## config.mk

```make
export PLATFORM = asap7
export DESIGN_NAME = spi_link_arbiter
export DESIGN_NICKNAME = d
export VERILOG_FILES = /design/src/rtl/spi_arb_pkg.sv /design/src/rtl/spi_arb_req_slot.sv /design/src/rtl/spi_link_arbiter.sv
export SDC_FILE = /design/constraint.sdc
export NUM_CORES = 1
export LEC_CHECK = 0
export ABC_AREA = 1
export CAP_MARGIN = 0
export CORE_MARGIN = 1
export CORE_UTILIZATION = 30
export CORNER = WC
export DETAILED_ROUTE_END_ITERATION = 8
export DONT_BUFFER_PORTS = 1
export PLACE_DENSITY_LB_ADDON = 0.08
export SETUP_SLACK_MARGIN = 50.0
export SLEW_MARGIN = 15
export SYNTH_ARGS = -nofsm -noshare
export SYNTH_HDL_FRONTEND = slang
export SYNTH_SLANG_ARGS = --single-unit
export TNS_END_PERCENT = 20
```

## constraint.sdc

```tcl
# times in ps, capacitances in fF
create_clock -name clk -period 407 [get_ports clk]
set_input_delay 61.05 -clock clk [delete_from_list [all_inputs] [get_ports clk]]
set_output_delay 61.05 -clock clk [all_outputs]
set_load 0.5 [all_outputs]
```

## src/rtl/spi_arb_pkg.sv

```systemverilog
// Shared types and constants for the SPI link arbiter: FSM encoding,
// requester indices and the grant helper.
package spi_arb_pkg;

  typedef enum logic [2:0] {
    ST_IDLE      = 3'd0,
    ST_ISSUE     = 3'd1,
    ST_WAIT_RISE = 3'd2,
    ST_WAIT_FALL = 3'd3,
    ST_HOLD      = 3'd4
  } arb_state_e;

  localparam int unsigned REQ_AUDIO  = 0;
  localparam int unsigned REQ_CFG    = 1;
  localparam logic [1:0]  GRANT_NONE = 2'b00;

  function automatic logic [1:0] grant_of(input logic idx);
    logic [1:0] g;
    g      = 2'b00;
    g[idx] = 1'b1;
    return g;
  endfunction

endpackage

```

## src/rtl/spi_arb_req_slot.sv

```systemverilog
// One requester's start capture: holds the byte, keeps the pending flag until
// the arbiter issues it, and flags starts that arrive while the byte is still owed.
module spi_arb_req_slot
  import spi_arb_pkg::*;
(
  input  logic       clk,
  input  logic       rst,
  input  logic       start_i,
  input  logic [7:0] data_i,
  input  logic       clear_i,
  input  logic       inflight_i,
  output logic       pending_o,
  output logic [7:0] data_o,
  output logic       overrun_o
);

  logic       pending_q, pending_d;
  logic [7:0] data_q, data_d;
  logic       overrun_q, overrun_d;
  logic       accept_s;

  // Next-state for the pending flag, held byte and overrun pulse
  always_comb begin
    accept_s  = start_i & ~pending_q & ~inflight_i;
    pending_d = pending_q;
    data_d    = data_q;
    overrun_d = 1'b0;
    if (accept_s) begin
      pending_d = 1'b1;
      data_d    = data_i;
    end else if (clear_i) begin
      pending_d = 1'b0;
    end else begin
      pending_d = pending_q;
    end
    if (start_i && !accept_s) begin
      overrun_d = 1'b1;
    end else begin
      overrun_d = 1'b0;
    end
  end

  // Slot registers
  always_ff @(posedge clk) begin
    if (rst) begin
      pending_q <= 1'b0;
      data_q    <= 8'h00;
      overrun_q <= 1'b0;
    end else begin
      pending_q <= pending_d;
      data_q    <= data_d;
      overrun_q <= overrun_d;
    end
  end

  assign pending_o = pending_q;
  assign data_o    = data_q;
  assign overrun_o = overrun_q;

endmodule

```

## src/rtl/spi_link_arbiter.sv

```systemverilog
// Shares one SPI byte transceiver between the audio path (req0) and the radio
// config poller (req1). Define SPI_ARB_ROUND_ROBIN_EN for alternating priority.
module spi_link_arbiter
  import spi_arb_pkg::*;
#(
  parameter int unsigned BUSY_RISE_TIMEOUT = 4,
  parameter int unsigned LOCK_TIMEOUT      = 1024
) (
  input  logic       clk,
  input  logic       rst,
  input  logic       r0_tx_start,
  input  logic [7:0] r0_tx_data,
  input  logic       r0_lock,
  output logic       r0_tx_busy,
  output logic [7:0] r0_rx_data,
  output logic       r0_rx_done,
  input  logic       r1_tx_start,
  input  logic [7:0] r1_tx_data,
  input  logic       r1_lock,
  output logic       r1_tx_busy,
  output logic [7:0] r1_rx_data,
  output logic       r1_rx_done,
  output logic       spi_tx_start,
  output logic [7:0] spi_tx_data,
  input  logic       spi_tx_busy,
  input  logic [7:0] spi_rx_data,
  input  logic       spi_rx_done,
  output logic [1:0] grant,
  output logic       lock_err,
  output logic       overrun_err
);

  localparam int unsigned CNT_W = $clog2(LOCK_TIMEOUT + 1);

  arb_state_e   state_q, state_d;
  logic [1:0]   grant_q, grant_d;
  logic [CNT_W-1:0] cnt_q, cnt_d;
  logic         lock_err_q, lock_err_d;
  logic [7:0]   rx0_data_q, rx0_data_d, rx1_data_q, rx1_data_d;
  logic         rx0_done_q, rx0_done_d, rx1_done_q, rx1_done_d;

  logic [1:0]   pending_s, clear_s, inflight_s, overrun_s;
  logic [7:0]   slot_data_s [2];
  logic         xfer_s, owner_s, owner_lock_s, pick_s, prio_s, rx_target_s;

  assign xfer_s     = (state_q == ST_ISSUE) || (state_q == ST_WAIT_RISE) || (state_q == ST_WAIT_FALL);
  assign owner_s    = grant_q[REQ_CFG];
  assign clear_s    = (state_q == ST_ISSUE) ? grant_q : 2'b00;
  assign inflight_s = xfer_s ? grant_q : 2'b00;

  spi_arb_req_slot u_slot0 (
    .clk        (clk),
    .rst        (rst),
    .start_i    (r0_tx_start),
    .data_i     (r0_tx_data),
    .clear_i    (clear_s[REQ_AUDIO]),
    .inflight_i (inflight_s[REQ_AUDIO]),
    .pending_o  (pending_s[REQ_AUDIO]),
    .data_o     (slot_data_s[REQ_AUDIO]),
    .overrun_o  (overrun_s[REQ_AUDIO])
  );

  spi_arb_req_slot u_slot1 (
    .clk        (clk),
    .rst        (rst),
    .start_i    (r1_tx_start),
    .data_i     (r1_tx_data),
    .clear_i    (clear_s[REQ_CFG]),
    .inflight_i (inflight_s[REQ_CFG]),
    .pending_o  (pending_s[REQ_CFG]),
    .data_o     (slot_data_s[REQ_CFG]),
    .overrun_o  (overrun_s[REQ_CFG])
  );

`ifdef SPI_ARB_ROUND_ROBIN_EN
  logic prio_q;
  logic release_s;

  // A whole lock sequence releases only once, on the return to IDLE
  assign release_s = ((state_q == ST_WAIT_FALL) || (state_q == ST_HOLD)) && (state_d == ST_IDLE);

  // Priority register: favour the requester that was not just served
  always_ff @(posedge clk) begin
    if (rst) begin
      prio_q <= 1'(REQ_AUDIO);
    end else if (release_s) begin
      prio_q <= ~owner_s;
    end else begin
      prio_q <= prio_q;
    end
  end
  assign prio_s = prio_q;
`else
  assign prio_s = 1'(REQ_AUDIO);
`endif

  // Owner lock and IDLE-time winner selection
  always_comb begin
    owner_lock_s = owner_s ? r1_lock : r0_lock;
    if (pending_s[REQ_AUDIO] && pending_s[REQ_CFG]) begin
      pick_s = prio_s;
    end else begin
      pick_s = pending_s[REQ_CFG];
    end
  end

  // Arbitration FSM next-state, grant and timeout counter
  always_comb begin
    state_d    = state_q;
    grant_d    = grant_q;
    cnt_d      = cnt_q;
    lock_err_d = 1'b0;
    case (state_q)
      ST_IDLE: begin
        if (|pending_s) begin
          grant_d = grant_of(pick_s);
          state_d = ST_ISSUE;
        end else begin
          grant_d = GRANT_NONE;
        end
      end
      ST_ISSUE: begin
        state_d = ST_WAIT_RISE;
        cnt_d   = CNT_W'(1);
      end
      ST_WAIT_RISE: begin
        // A transceiver that never raises busy still completes the byte
        if (spi_tx_busy || (cnt_q >= CNT_W'(BUSY_RISE_TIMEOUT - 1))) begin
          state_d = ST_WAIT_FALL;
          cnt_d   = '0;
        end else begin
          cnt_d = cnt_q + CNT_W'(1);
        end
      end
      ST_WAIT_FALL: begin
        if (!spi_tx_busy) begin
          if (owner_lock_s) begin
            state_d = ST_HOLD;
            cnt_d   = '0;
          end else begin
            state_d = ST_IDLE;
            grant_d = GRANT_NONE;
          end
        end else begin
          state_d = ST_WAIT_FALL;
        end
      end
      ST_HOLD: begin
        if (pending_s[owner_s]) begin
          state_d = ST_ISSUE;
        end else if (!owner_lock_s) begin
          state_d = ST_IDLE;
          grant_d = GRANT_NONE;
        end else if (cnt_q == CNT_W'(LOCK_TIMEOUT - 1)) begin
          state_d    = ST_IDLE;
          grant_d    = GRANT_NONE;
          lock_err_d = 1'b1;
        end else begin
          cnt_d = cnt_q + CNT_W'(1);
        end
      end
      default: begin
        state_d = ST_IDLE;
        grant_d = GRANT_NONE;
        cnt_d   = '0;
      end
    endcase
  end

  // RX routing: owner while granted, otherwise unsolicited bytes go to audio
  always_comb begin
    if (grant_q != GRANT_NONE) begin
      rx_target_s = owner_s;
    end else begin
      rx_target_s = 1'(REQ_AUDIO);
    end
    rx0_done_d = spi_rx_done & ~rx_target_s;
    rx1_done_d = spi_rx_done & rx_target_s;
    if (rx0_done_d) begin
      rx0_data_d = spi_rx_data;
    end else begin
      rx0_data_d = rx0_data_q;
    end
    if (rx1_done_d) begin
      rx1_data_d = spi_rx_data;
    end else begin
      rx1_data_d = rx1_data_q;
    end
  end

  // Arbiter state and RX output registers
  always_ff @(posedge clk) begin
    if (rst) begin
      state_q    <= ST_IDLE;
      grant_q    <= GRANT_NONE;
      cnt_q      <= '0;
      lock_err_q <= 1'b0;
      rx0_data_q <= 8'h00;
      rx1_data_q <= 8'h00;
      rx0_done_q <= 1'b0;
      rx1_done_q <= 1'b0;
    end else begin
      state_q    <= state_d;
      grant_q    <= grant_d;
      cnt_q      <= cnt_d;
      lock_err_q <= lock_err_d;
      rx0_data_q <= rx0_data_d;
      rx1_data_q <= rx1_data_d;
      rx0_done_q <= rx0_done_d;
      rx1_done_q <= rx1_done_d;
    end
  end

  assign spi_tx_start = (state_q == ST_ISSUE);
  assign spi_tx_data  = (state_q == ST_ISSUE) ? slot_data_s[owner_s] : 8'h00;
  assign grant        = grant_q;
  assign lock_err     = lock_err_q;
  assign overrun_err  = |overrun_s;
  assign r0_tx_busy   = pending_s[REQ_AUDIO] | inflight_s[REQ_AUDIO];
  assign r1_tx_busy   = pending_s[REQ_CFG] | inflight_s[REQ_CFG];
  assign r0_rx_data   = rx0_data_q;
  assign r0_rx_done   = rx0_done_q;
  assign r1_rx_data   = rx1_data_q;
  assign r1_rx_done   = rx1_done_q;

endmodule

```

======== After elaboration in Yosys (flattened, before gate mapping) ========
Index checks and enable logic that the tools add are counted.
cells by class
  reduce and logical (&&, ||, !) cells .... 20
  bitwise gates (word level) .............. 18
  multiplexer cells ....................... 42
  magnitude comparators ................... 5
  $add $sub $neg .......................... 1
  equality and inequality tests ........... 15
operator list
  cell                                                                 number
  2-to-1 mux 11 bit                                                    6
  one-hot mux 11 bit (5 select lines)                                  1
  2-to-1 mux 8 bit                                                     4
  2-to-1 mux 3 bit                                                     7
  2-to-1 mux 2 bit                                                     8
  one-hot mux 3 bit (5 select lines)                                   1
  inequality test 2 bit (second input constant)                        7
  2-to-1 mux 1 bit                                                     13
  adder 11 x 1 -> 11 bit (second input constant)                       1
  equality test 11 x 10 -> 1 bit (second input constant)               1
  greater-or-equal comparator 11 x 2 -> 1 bit (second input constant)  1
  inverter 1 bit                                                       9
  one-hot mux 2 bit (4 select lines)                                   1
  bitwise AND 1 bit                                                    6
  equality test 3 x 2 -> 1 bit (second input constant)                 2
  AND reduction 6 bit                                                  1
  nonzero test 2 bit                                                   3
  OR reduction 2 bit                                                   3
  AND reduction 5 bit                                                  1
  logical AND 1 bit                                                    4
  less-than comparator 1 x 2 -> 1 bit (second input constant)          2
  inequality test 4 bit (second input constant)                        1
  OR reduction 4 bit                                                   1
  equality test 3 x 1 -> 1 bit (second input constant)                 1
  12 further kinds                                                     16
word-level totals
  bits of input ports ..................... 32
  register bits ........................... 55
  output and inout bits ................... 33

======== Depth between registers and ports, before layout ========
Gate-level depths: netlist (run 1).
  depth after elaboration ................. 9
  depth in mapped cells ................... 10
  gate-level depth less buffers ........... 9

======== Cells and area by module ========
Synthesis (run 1) repeated with hierarchy kept, for this count alone.
second synthesis, totals
  cells, all modules ...................... 415
  area total of the unflattened synthesis .. 51.132 µm²
by module, submodules not included
  module            cells an instance  seq. area each (µm²)  times used  area an instance (µm²)
  spi_link_arbiter  303                10.206                1           34.832
  spi_arb_req_slot  56                 2.916                 2           8.150

======== Worst setup path after synthesis (run 1) ========
Ideal clock, no wire load.
  kind .................................... flip-flop to flip-flop
  start ................................... reg cnt_q[0]
  end ..................................... reg cnt_q[10]
  setup slack ............................. 20.4 ps
  buffers on the path ..................... 1
  cell stages (with the launch flop) ...... 10
  clock period less this slack ............ 386.6 ps
  arrival ................................. 356.8 ps
  path through ............................ DFFHQNx1 NOR2x2 NAND2x2 NOR3x2 NAND2x2 NOR2x2 NOR2x2 BUFx6f NAND2x1 AOI21x1
on the way
  word-level cells in the longest chain between the ends .. 5
ends and longest elaborated chain
  element                              RTL line                                          RTL
  start: declaration                   spi_link_arbiter.sv:37                            logic [CNT_W-1:0] cnt_q, cnt_d;
  start signal: assignment             spi_link_arbiter.sv:205                           cnt_q <= cnt_d;
  adder 11 x 1 -> 11 bit               spi_link_arbiter.sv:132, spi_link_arbiter.sv:159
  2-to-1 mux 11 bit                    spi_link_arbiter.sv:154                           end else if (cnt_q == CNT_W'(LOCK_TIMEOUT - 1)) begin
  2-to-1 mux 11 bit                    spi_link_arbiter.sv:151                           end else if (!owner_lock_s) begin
  2-to-1 mux 11 bit                    spi_link_arbiter.sv:149                           if (pending_s[owner_s]) begin
  one-hot mux 11 bit (5 select lines)  spi_link_arbiter.sv:113                           case (state_q)
Parallel ways exist; a longest one is shown, timed or not. The select of a mux whose other input is x is not followed.
A chain may end at the register's enable or synchronous reset.

======== Worst setup path after layout (run 1) ========
  start ................................... reg state_q[0]
  end ..................................... out spi_tx_data[7]
on the way
  word-level cells in the longest chain between the ends .. 2
ends and longest elaborated chain
  element                       RTL line                 RTL
  start: declaration            spi_link_arbiter.sv:35   arb_state_e state_q, state_d;
  start signal: assignment      spi_link_arbiter.sv:203  state_q <= state_d;
  equality test 3 x 1 -> 1 bit  n/a
  named net spi_tx_start        spi_link_arbiter.sv:23   output logic spi_tx_start,
  2-to-1 mux 8 bit              spi_link_arbiter.sv:215  assign spi_tx_data = (state_q == ST_ISSUE) ? slot_data_s[owner_s] : 8'h00;
  end: declaration              spi_link_arbiter.sv:24   output logic [7:0] spi_tx_data,
The timed path passes the listed nets, and every way through them passes these cells.

==> qor.yml, run 1 <==
vias_per_cell: 6.00
insertion_delay_ps: 88
overflow: 0
clkPwrFrac_pct: 16.6
p_sw_w: 0.000150
synth_area_um2: 44.2
synth_comb_area_leader: "compound AO/OA/AOI/OAI gates"
ys_types: 27
nets: 444
via_count: 3006
cp.required_ps: 346
cap_violations: 0
rsz0062_at_grt: "yes"
syn_area_per_cell_um2: 0.122
tns_ps: -1.01
row_count: 44
slowest_stage: "DFFHQNx1"
finalHoldViolations: 0
hold_path_end: "u_slot1.pending_o"
detail-route-antenna-nets: 0
startpoint_type: "flip-flop"
start_util_pct: 30.8
rrSetupSlack_ps: 23
p_per_area_mw_per_mm2: 7620
drtIter0Drc: 49
place_ws_ps: -1.62
final-max-slew-violation-count: 0
ys_seq_elements: 55
yosysWarnings: 1
combPwrFrac_pct: 44.1
drive_gt1_share_pct: 43.6
p_sw_share_pct: 37.4
fin_crit_ps: 408
min_path_cells: 3
status: "complete, but fails checks"
synth_compound_area_share_pct: 26.2
die-area_um2: 200
die_y_um: 14.1
crit_chain: "BUFx3 -> OR3x2 -> INVx3 -> OA21x2"
gp_congestion: 0.525
die_x_um: 14.1
syn-num-nets: 394
p_leak_nw: 638
synthSimpleGateAreaFrac_pct: 23.7
synth_top_area_cell: "DFFHQNx1"
dp_hpwl_um: 642
period_share_pct: 100
timing.fmax_ghz: 2.45
io_pins: 65
timing.rr.end: "cnt_q[6]"
grtUsageTotal_pct: 5.77
synth_cells: 362
clockBufferDepth: 2
yosys.area.top_type_share_pct: 36.3
clock_skew_ps: 5.85
ys_seq_area_share_pct: 36.3
cp.arrival_ps: 347
worst_pin_slew_ps: 220
path_clk_slew_ps: 48
firstDrtPassIters: 3
cp_max_fo: 6
rr_worst_depth: 9
slew_headroom_pct: 31.1
post_drt_wl_per_cell_um: 1.82
crit_path_end_kind: "primary output"
p_int_w: 0.000249
cts_tree: "built"
synth.area.top_cells: "DFFHQNx1 (36%), AOI21x1 (9.0%), OA21x2 (7.6%)"
worstSetupPathType: "reg2out"
finalWirelength_um: 913
min_from: "r1_tx_start"
areaGrowthSynthToFinish_pct: 18.6
synth_fa_ha_area_share_pct: 0
core-area_um2: 144
setup_viol: 1
p_seq_share_pct: 39.3
grt_max_degree: 33
peakVddDrop_v: 0.00197
numCtsBuffers: 5
r2r-start: "cnt_q[0]"
drc: 0
numClockSinks: 55
grt_pass1_wl_mm: 1.43
setup_slack_ps: -1.01
antennaDiodeCount: 0
hold_path_class: "in2reg"
critical-path-max-stage-delay_ps: 90
htreeDepth: 2
synth_xor_xnor_area_share_pct: 1.45
grt_pass1_vias: 2884
violations: "negative setup slack"
cts_root_buffer: "BUFx4"
port_buffers: 0
[layer usage]
metal  track usage [%]  vias to the layer above  routed length (um)
M1                   -                     1240                   -
M2                12.9                     1599                 380
M3                10.8                      127                 415
M4                3.10                       40                  81
M5                1.49                        0                  36
M6                   0                        0                   0
M7                   0                        -                   0
[power by group through the flow]
stage	registers, W	logic, W	clock network (W)
3_5_place_dp	0.000164	0.000129	0
6_report	0.000157	0.000176	0.0000665
4_1_cts	0.000157	0.000153	0.0000684
5_1_grt	0.000158	0.000185	0.0000723
2_1_floorplan	0.000162	0.000118	0
3_3_place_gp	0.000164	0.000130	0
[worst max-delay path by stage]
stage | slack (ps) | endpoint | cells after the start | from
floorplan | 23 | cnt_q[10] | 9 | cnt_q[1]
global placement | 8 | r1_rx_data[5] | 7 | grant[1]
detailed placement | -2 | r1_rx_data[3] | 7 | grant[1]
CTS | -4 | spi_tx_data[3] | 4 | state_q[0]
global route | -18 | spi_tx_data[5] | 4 | state_q[0]
finish | -1 | spi_tx_data[7] | 4 | state_q[0]
[state kept, by name (all words and copies together) (netlist names)]
register	cells
cnt_q	11
r0_rx_data	8
r1_rx_data	8
u_slot0.data_o	8
u_slot1.data_o	8
state_q	3
grant	2
lock_err	1
r0_rx_done	1
r1_rx_done	1
u_slot0.overrun_o	1
u_slot0.pending_o	1
u_slot1.overrun_o	1
u_slot1.pending_o	1
[cell usage after synthesis]
| cell | instances |
|---|---|
| NOR3x1 | 3 |
| AOI21x1 | 34 |
| NAND3x1 | 2 |
| AOI22x1 | 1 |
| INVx1 | 50 |
| AND5x1 | 1 |
| OAI21x1 | 17 |
| BUFx4f | 1 |
| DFFHQNx1 | 55 |
| NOR2x1 | 38 |
| AND3x1 | 13 |
| BUFx2 | 21 |
| XNOR2x2 | 1 |
| NOR3x2 | 1 |
| NOR2x2 | 3 |
| XOR2x2 | 3 |
| NAND2x1 | 37 |
| BUFx6f | 3 |
| OA21x2 | 33 |
| AO21x1 | 3 |
| OR3x1 | 2 |
| INVx2 | 5 |
| AND4x1 | 1 |
| AND2x2 | 5 |
| NAND2x2 | 3 |
| OA211x2 | 16 |
| BUFx3 | 10 |
[layout by cell type, fill, tap and decap left out, types with 2 or more instances in the layout]
cell	n
BUFx3	9
NAND2x1	23
INVx2	7
BUFx4	5
NOR2x2	5
NOR2x1	36
AND3x1	11
XOR2x2	3
OAI21x1	17
INVx1	46
AOI21x1	34
BUFx6f	6
OA211x2	16
AND2x2	5
BUFx2	61
NAND2x2	17
AO21x1	3
NOR3x1	3
OA21x2	33
INVx5	2
DFFHQNx1	55
[kinds of logic after synthesis]
family / after synthesis
buf+inv: 90
compound gates: 104
simple gates: 109
flops: 55
xor+xnor: 4
[area by class of cell]
cell class,instances,area [um2]
clock buffers,7,0.700
clock inverters,1,0.102
fillers,736,91.3
inverters,55,2.62
multi-input cells,217,23.9
flip-flops and latches,55,16.0
well taps,88,2.57
repair buffers,77,6.42
repair inverters,1,0.0583
[timing repair]
item                       in CTS  in global routing
setup endpoints to repair      50                 47
pin swaps                      10                 17
setup buffers                   6                  5
hold endpoints to repair       50                  1
hold buffers                   44                  1
cloned                          1                  0
[per-stage QoR]
stage	util [%]	cells	instance area, um2	power (W)	hold WS (ps)
floorplan	-	362	44.2	0.000281	64.9
global placement	31.6	436	45.5	0.000294	61.0
detailed placement	31.6	436	45.5	0.000293	59.2
CTS	35.2	495	50.5	0.000378	0.139
global route	36.5	501	52.4	0.000415	6.92
finish	36.5	501	52.4	0.000399	11.4
[critical path, delay by kind of cell, from the launching register on]
family	cells	cell delay (ps)
simple gates	1	66
compound gates	1	38
flops	1	90
buf+inv	2	63
Power figures use the tool's default switching activity.
==> inputs of run 2 (changes only) <==
--- a/config.mk
+++ b/config.mk
@@ -13,7 +13,7 @@
 export DETAILED_ROUTE_END_ITERATION = 8
 export DONT_BUFFER_PORTS = 1
 export PLACE_DENSITY_LB_ADDON = 0.08
-export SETUP_SLACK_MARGIN = 50.0
+export SETUP_SLACK_MARGIN = 20.0
 export SLEW_MARGIN = 15
 export SYNTH_ARGS = -nofsm -noshare
 export SYNTH_HDL_FRONTEND = slang
==> run 2 against run 1 <==
  * The run still ends with negative setup slack unresolved
  * Worst setup slack got worse by 0.68 ps
  * Sequential cell count did not move
  * Utilization down 0.41 points
  * Via count fell by 0.20%
  * Cell area shrank 1.1%
  * Maximum frequency down 0.17%
  * Global-route usage rose by 0.085 points
  * Routed wire length fell by 0.22%
  * Hold slack worse by 1.0 ps
  * Critical path depth unchanged
  * Final cell count is 0.60% higher
  * Highest routed layer unchanged
==> qor.yml, run 2 (synthesis gave the netlist of run 1 again) <==
grt_max_degree: 33
place_ws_ps: 2.17
finalHoldViolations: 0
drtIter0Drc: 16
worstSetupPathType: "reg2out"
grtUsageTotal_pct: 5.86
cp.required_ps: 346
largest_reg_flops: 11
tns_ps: -6.43
slew_headroom_pct: 28.6
areaGrowthSynthToFinish_pct: 17.3
mostFrequentLayoutCell: "BUFx2"
clockBufferDepth: 2
finalWirelength_um: 911
detail-route-antenna-nets: 0
via_count: 3000
status: "complete, but fails checks"
rsz0062_at_grt: "yes"
worst_pin_slew_ps: 229
period_share_pct: 100
numClockSinks: 55
vias_per_cell: 5.95
path_buf_inv: 2
dp_hpwl_um: 649
peakVddDrop_v: 0.00168
slowest_stage: "DFFHQNx1"
post_drt_wl_per_cell_um: 1.81
p_leak_nw: 628
firstDrtPassIters: 4
drive_gt1_share_pct: 41.3
critical-path-max-stage-delay_ps: 90
numCtsBuffers: 5
htreeDepth: 2
gp_congestion: 0.533
row_count: 44
final-max-slew-violation-count: 0
cp.arrival_ps: 348
cp_max_fo: 6
p_sw_w: 0.000145
die-area_um2: 200
p_per_area_mw_per_mm2: 7610
drc: 0
antennaDiodeCount: 0
fin_crit_ps: 409
overflow: 0
p_int_w: 0.000249
start_util_pct: 30.8
setup_viol: 5
setup_slack_ps: -1.69
io_pins: 65
power_w: 0.000395
cts_root_buffer: "BUFx4"
violations: "negative setup slack"
cts_tree: "built"
p_seq_share_pct: 39.7
holdWs_ps: 10.4
fillerInstances: 727
clock_skew_ps: 6.06
grt_pass1_wl_mm: 1.44
layout_common_cells: "BUFx2 (65), DFFHQNx1 (55), INVx1 (48), NOR2x1 (38), AOI21x1 (34)"
path_clk_slew_ps: 47
combPwrFrac_pct: 43.6
crit_path_end_kind: "primary output"
top_register: "cnt_q"
port_buffers: 0
insertion_delay_ps: 89
cap_violations: 0
clkPwrFrac_pct: 16.7
multi_input_area_um2: 23.3
startpoint_type: "flip-flop"
ff_latch_area_um2: 16.0
hold_path_class: "in2reg"
nets: 447
timing.fmax_ghz: 2.45
grt_pass1_vias: 2969
die_x_um: 14.1
final_util_pct: 36.1
crit_chain: "BUFx3 -> OR3x2 -> INVx3 -> OA21x2"
die_y_um: 14.1
p_sw_share_pct: 36.8
crit_family: "flip-flops"
core-area_um2: 144
-- run 2: final timing paths --
check / slack, ps / endpoint / depth (start not counted) / startpoint
min: 10 / r0_rx_done / 2 / spi_rx_done
max: -2 / spi_tx_data[3] / 4 / state_q[0]
min reg2reg: 105 / grant[1] / 2 / u_slot1.pending_o
max reg2reg: 13 / cnt_q[9] / 9 / grant[1]
-- run 2: per-layer routing --
layer  GRT usage (%)  vias up  routed length, um  share of wire, %
M1                 -     1247                  -                 -
M2              12.2     1568                363                40
M3              11.3      140                413                45
M4              2.90       45                 79               8.7
M5              2.33        0                 54               5.9
M6                 0        0                  0                 0
M7                 0        -                  0                 0
-- run 2: through the flow --
| step | cell area (um2) | std cells |
|---|---|---|
| after global routing | 51.9 | 504 |
| after detailed placement | 45.6 | 438 |
| after CTS | 50.8 | 497 |
| after floorplan | 44.2 | 362 |
| after global placement | 45.6 | 438 |
| final | 51.9 | 504 |
-- run 2: area by class of cell --
| class | instances | area share, % |
|---|---|---|
| clock buffers | 7 | 1.35 |
| inverters | 55 | 4.98 |
| multi-input cells | 217 | 45.0 |
| clock inverters | 1 | 0.197 |
| well taps | 88 | 4.95 |
| repair buffers | 80 | 12.5 |
| repair inverters | 1 | 0.112 |
| flip-flops and latches | 55 | 30.9 |
-- run 2: timing repair --
| action | 4_1_cts | 5_1_grt |
|---|---|---|
| pin swaps | 12 | 13 |
| hold buffers | 45 | 0 |
| endpoints found under the setup margin | 39 | 37 |
| cloned | 1 | 0 |
| setup buffers | 5 | 7 |
| hold endpoints to repair | 50 | 0 |
-- run 2: power groups by stage --
stage,combinational [W],clock (W),sequential [W]
after floorplan,0.000118,0,0.000162
after global placement,0.000130,0,0.000163
after detailed placement,0.000130,0,0.000163
after CTS,0.000154,0.0000687,0.000157
after global routing,0.000181,0.0000728,0.000158
final,0.000172,0.0000660,0.000157
